### config.mk
export PLATFORM = ihp-sg13g2
export DESIGN_NAME = debounce_tick_amisha
export DESIGN_NICKNAME = d
export VERILOG_FILES = /design/src/rtl/debounce_tick_amisha.sv
export SDC_FILE = /design/constraint.sdc
export NUM_CORES = 1
export LEC_CHECK = 0
export BUFFER_PORTS_ARGS = -buffer_cell sg13g2_buf_2
export CORE_MARGIN = 17
export CORE_UTILIZATION = 56
export CTS_BUF_LIST = sg13g2_buf_8
export CTS_CLUSTER_SIZE = 4
export DETAILED_ROUTE_END_ITERATION = 12
export PLACE_DENSITY = 0.78
export SLEW_MARGIN = 5
export SYNTH_ARGS = -nofsm -noshare
export SYNTH_HDL_FRONTEND = slang
export SYNTH_SLANG_ARGS = --single-unit
### constraint.sdc
create_clock -name clk_amisha -period 1.1 [get_ports clk_amisha]
set_input_delay 0.22 -clock clk_amisha [delete_from_list [all_inputs] [get_ports clk_amisha]]
set_output_delay 0.22 -clock clk_amisha [all_outputs]
set_load 0.005 [all_outputs]
### src/rtl/debounce_tick_amisha.sv
// debounce_tick_amisha
// Switch debouncer: two-flop synchronizer, counter-based filter FSM, and a
// registered debounced level with a one-cycle rising-edge tick.
// Optional build macro DB_FALL_TICK_EN: when defined, db_fall_tick_amisha
// pulses for one cycle on the debounced 1->0 transition; otherwise it is
// tied to 0.
//
// state | meaning
// ------+---------------------------------------------------------------
// ZERO  | stable low, waiting for a synchronized 1
// WAIT1 | low, counting down; any 0 aborts back to ZERO
// ONE   | stable high, waiting for a synchronized 0
// WAIT0 | high, counting down; any 1 aborts back to ONE
module debounce_tick_amisha #(
  parameter int N = 19
) (
  input  logic clk_amisha,
  input  logic reset_amisha,
  input  logic sw_amisha,
  output logic db_level_amisha,
  output logic db_tick_amisha,
  output logic db_fall_tick_amisha
);

  typedef enum logic [1:0] {
    ZERO  = 2'd0,
    WAIT1 = 2'd1,
    ONE   = 2'd2,
    WAIT0 = 2'd3
  } state_t;

  // Full interval reload; all ones so the down-count never wraps.
  localparam logic [N-1:0] CNT_LOAD = '1;
  localparam logic [N-1:0] CNT_DEC  = N'(1);

  logic         s1;
  logic         sw_s;
  state_t       state;
  state_t       state_next;
  logic [N-1:0] cnt;
  logic [N-1:0] cnt_next;
  logic         level_next;
  logic         tick_next;
`ifdef DB_FALL_TICK_EN
  logic         fall_next;
  logic         fall_q;
`endif

  // Bring the raw switch level into the clock domain.
  always_ff @(posedge clk_amisha) begin
    if (reset_amisha) begin
      s1   <= 1'b0;
      sw_s <= 1'b0;
    end else begin
      s1   <= sw_amisha;
      sw_s <= s1;
    end
  end

  // State, timer and registered outputs.
  always_ff @(posedge clk_amisha) begin
    if (reset_amisha) begin
      state           <= ZERO;
      cnt             <= '0;
      db_level_amisha <= 1'b0;
      db_tick_amisha  <= 1'b0;
    end else begin
      state           <= state_next;
      cnt             <= cnt_next;
      db_level_amisha <= level_next;
      db_tick_amisha  <= tick_next;
    end
  end

  // Next-state, timer and tick decode; a terminal count of zero commits.
  always_comb begin
    state_next = state;
    cnt_next   = cnt;
    tick_next  = 1'b0;
`ifdef DB_FALL_TICK_EN
    fall_next  = 1'b0;
`endif
    case (state)
      ZERO: begin
        if (sw_s) begin
          state_next = WAIT1;
          cnt_next   = CNT_LOAD;
        end
      end
      WAIT1: begin
        if (!sw_s) begin
          state_next = ZERO;
        end else if (cnt != '0) begin
          cnt_next = cnt - CNT_DEC;
        end else begin
          state_next = ONE;
          tick_next  = 1'b1;
        end
      end
      ONE: begin
        if (!sw_s) begin
          state_next = WAIT0;
          cnt_next   = CNT_LOAD;
        end
      end
      WAIT0: begin
        if (sw_s) begin
          state_next = ONE;
        end else if (cnt != '0) begin
          cnt_next = cnt - CNT_DEC;
        end else begin
          state_next = ZERO;
`ifdef DB_FALL_TICK_EN
          fall_next  = 1'b1;
`endif
        end
      end
      default: begin
        state_next = ZERO;
      end
    endcase
    level_next = (state_next == ONE) || (state_next == WAIT0);
  end

`ifdef DB_FALL_TICK_EN
  // Falling tick register, mirrors the rising tick timing.
  always_ff @(posedge clk_amisha) begin
    if (reset_amisha) begin
      fall_q <= 1'b0;
    end else begin
      fall_q <= fall_next;
    end
  end

  assign db_fall_tick_amisha = fall_q;
`else
  assign db_fall_tick_amisha = 1'b0;
`endif

endmodule
# [Yosys cells after proc, flatten, opt, wreduce, memory -nomap -nowiden]
# Index checks and enable logic that the tools add are counted.
[word_totals] ff_bits=25 in_bits=3
[op_classes] addsub=1 n_eq_ne=9 mux=14 bitwise=2 n_reduce_logical=5
[ops] operator="two-way mux 19 bit" count=5
[ops] operator="case mux 19 bit (4 select lines)" count=1
[ops] operator="nonzero test 19 bit" count=1
[ops] operator="subtractor 19 x 1 -> 19 bit (second input constant)" count=1
[ops] operator="two-way mux 2 bit" count=6
[ops] operator="equality test 2 bit (second input constant)" count=4
[ops] operator="!= test 2 bit (second input constant)" count=4
[ops] operator="case mux 2 bit (4 select lines)" count=1
[ops] operator="AND reduction 4 bit" count=1
[ops] operator="OR reduction 3 bit" count=1
[ops] operator="equality test 2 x 1 -> 1 bit (second input constant)" count=1
[ops] operator="zero test 2 bit" count=1
[ops] operator="NOT 1 bit" count=2
[ops] operator="logical OR 1 bit" count=1
[ops] operator="two-way mux 1 bit" count=1

# [Depth between registers and ports, before layout]
[logic_depth] word_depth=6 depth_mapped=6

# [Worst setup path after synthesis]
# Ideal clock, no wire load.
[synth_timing] kind="register to register" start="register cnt[0]" end="register cnt[12]" setup_time_ns=0.138 t_arrival_ns=0.977 setup_slack_ns=-0.015 path_stages_with_launch=7 path_buffers=1 synth_period_minus_slack_ns=1.115 path_cell_list="dfrbpq_1 nor4_2 and2_1 buf_2 nand3b_1 a21o_1 a221oi_1"
[synth_via] elab_chain_cells=4 elab_cells_between_ends=6
[synth_rtl] item="from (decl)" line_no="40" source="logic [N-1:0] cnt;"
[synth_rtl] item="from (signal assigned)" line_no="69" source="cnt <= cnt_next;"
[synth_rtl] item="subtractor 19 x 1 -> 19 bit or nonzero test 19 bit (tied branches)"
[synth_rtl] item="two-way mux 19 bit *" line_no="93, 109"
[synth_rtl] item="two-way mux 19 bit (on tied branches)" line_no="107, 91"
[synth_rtl] item="case mux 19 bit (4 select lines) *" line_no="83" source="case (state)"
# Every way passes the cells marked *; elsewhere a longest branch is shown, timed or not. The select of a mux whose other input is x is not followed.
# A chain may end at the register's enable or synchronous reset.

# [Worst setup path after layout]
[layout_timing] start="register cnt[18]" end="register cnt[9]"
[layout_via] elab_chain_cells=4 elab_cells_between_ends=5
[layout_rtl] item="nonzero test 19 bit *" line_no="93, 109"
[layout_rtl] item="two-way mux 19 bit *"
[layout_rtl] item="two-way mux 19 bit (on tied branches)"
[layout_rtl] item="case mux 19 bit (4 select lines) *"
# Marked as above.

==> metrics <==
status finished with violations; failing checks negative setup slack; CTS tree done; final worst slack -63.18 ps; Core Util, Final 0.7824; worst endpoint required time 1120 ps; P per Cell Area 651.3 mW/mm²; global-route wire length before repair 8.056 mm; core area 0.004318 mm²; sequential share of the synthesized area 0.4557; Final nets 241; Via-to-Cell Ratio 6.072; CTS sink cnt 24; beginning of the worst hold path sw_amisha; dpl hpwl 3.583 mm; share of layout cells above drive strength 1 0.2542; tap cells 0; synth unique cells 37; antenna violations before repair 0; CTS Buf Count 5; post-place setup slack -139.4 ps; top_reg_cell synth dfrbpq_1; CTS H-tree depth 2; GRT Residual Overflow 0; Max-Cap Viols 0; # hold bufs at CTS 0; Syn Std Cell Area 0.002580 mm²; router iterations before antenna repair 4; fillcell total 168; drt total wl 5.062 mm; per-cell routed wire length 21.45 µm; # rows 17; crit path time final 1163 ps; Post-Syn Area per Cell 16.33 µm²; worst skew pair latency 140 ps; register bit total from synthesis 24; Max Freq 0.8597 GHz; area grow syn2layout 30.94%; crit path max fanout 4; Fin. Hold Viols 0; Slew @ Worst Pin 199.6 ps; Initial Utilization 0.5975; RSZ-0062 raised after global routing yes; period utilization 1.057; GRT Overall Usage 0.06842; Cells after Synth 158; Worst EP arrival 1180 ps; IO buf count 4; Die Height 101.9 µm; setup tns final -434.4 ps; clock slew at reported path FFs 30 ps; R2R setup slack -60 ps; Clock Path Buffers 2; Clock Skews 2.273 ps; P_leak 82.01 nW; Die W 101.9 µm; Multi-input gate area 0.001343 mm²; Syn. warnings 1; pins over their slew limit 0; Ports 6; Final ANT Viol Nets 0; sequential cell area 0.001181 mm²; detailed-route via count 1433; Residual DRC 0; Critical Path Source cnt[18]; die area 0.01038 mm²; max-fanout violation count 0; largest net degree at the start of global routing 9; CP Capture Type flip-flop; Root Buffer buf_8; initial DRC count 232; critical path startpoint category flip-flop; WS Path Type reg -> reg; class of the worst hold path in -> reg; GP Congestion 0.4719; vias in the first global route 1386; VDD IR max 0.005175 V; worst r2r src cnt[18]; final setup fails 16; Max-Slew Margin vs Limit 0.9204; Diodes inserted 0
## what timing repair did
action,4_1_cts,5_1_grt
pin swaps,16,14
resized for setup,11,21
setup buffers,8,6
setup endpoints to repair,16,22
## layout by cell type (no fill, tap or decap), drive strengths merged
master   n
nand3b   2
and3     3
nand2   11
xor2     1
tiehi   24
inv      8
nor3    18
and2     1
and4     3
mux2     1
nor2    14
tielo    1
or2      2
o21ai   12
nand4    2
nand3    5
nor4     9
a221oi   7
xnor2    1
buf     64
nor2b    2
a21oi   12
nand2b   2
or4      3
a21o     3
dfrbpq  24
or3      1
## synthesized netlist by cell type (all sizes together) (3+ instances only)
library cell | instances | area share
nor4 | 9 | 0.055
nand3 | 5 | 0.018
a21oi | 12 | 0.044
or4 | 3 | 0.018
buf | 9 | 0.049
dfrbpq | 24 | 0.46
and4 | 3 | 0.018
o21ai | 12 | 0.042
a221oi | 7 | 0.039
a21o | 3 | 0.015
inv | 8 | 0.017
and3 | 3 | 0.015
nor2 | 14 | 0.039
nor3 | 18 | 0.072
nand2 | 11 | 0.031
## cell type report
type	count	area share
Timing Repair Buffer	59	0.1515
Clock buffer	5	0.03491
Tie cell	25	0.05371
Sequential cell	24	0.3496
Multi-Input combinational cell	115	0.3974
Inverter	8	0.01289
## critical path, cell delays in order (launching register included)
cell and delay (ps):
dfrbpq_1 200, or3_1 200, nor4_2 220, nor2_2 100
buf_1 80, a221oi_1 170, nor3_2 60
## layer usage
metal	part of all wire	GRT usage	wire (µm)
Metal2	0.55	0.1857	2806
Metal5	0	0	0
Metal4	0.049	0	246
Metal3	0.40	0.1000	2010
## kinds of logic (layout without fill, tap and decap cells)
family / Yosys count / after routing / share of synthesized area
AND/OR/NAND/NOR: 78 / 78 / 0.3129
multiplexers: 1 / 1 / 0.007736
AO/OA/AOI/OAI: 34 / 34 / 0.1414
other: 2 / 25 / 0.005626
buffers and inverters: 17 / 72 / 0.06540
flip-flops: 24 / 24 / 0.4557
XOR/XNOR: 2 / 2 / 0.01125
## sequential cells by signal, summed over array words and instances, names as in the netlist
register / count
cnt: 19
db_level_amisha: 1
db_tick_amisha: 1
s1: 1
state: 1
sw_s: 1
## power by group
part	internal (mW)	switching [mW]
Sequential	1.24	0.0191
Clock	0.335	0.201
Combinational	0.190	0.217
Total	1.76	0.437
## per-stage QoR
step | std cells | power (mW) | area (µm²) | hold slack [ps]
global route | 236 | 2.276 | 3378 | 219.4
finish | 236 | 2.200 | 3378 | 230.0
global placement | 217 | 1.540 | 2972 | 248.4
floorplan | 181 | 1.456 | 2747 | 246.4
detailed placement | 217 | 1.551 | 2972 | 255.9
CTS | 230 | 2.140 | 3217 | 225.5
## final timing paths
| path | to | cells after the start |
|---|---|---|
| max | cnt[9] | 6 |
| min | s1 | 2 |
| max reg2reg | cnt[9] | 6 |
| min reg2reg | sw_s | 1 |
(Power assumes the default switching activity.)
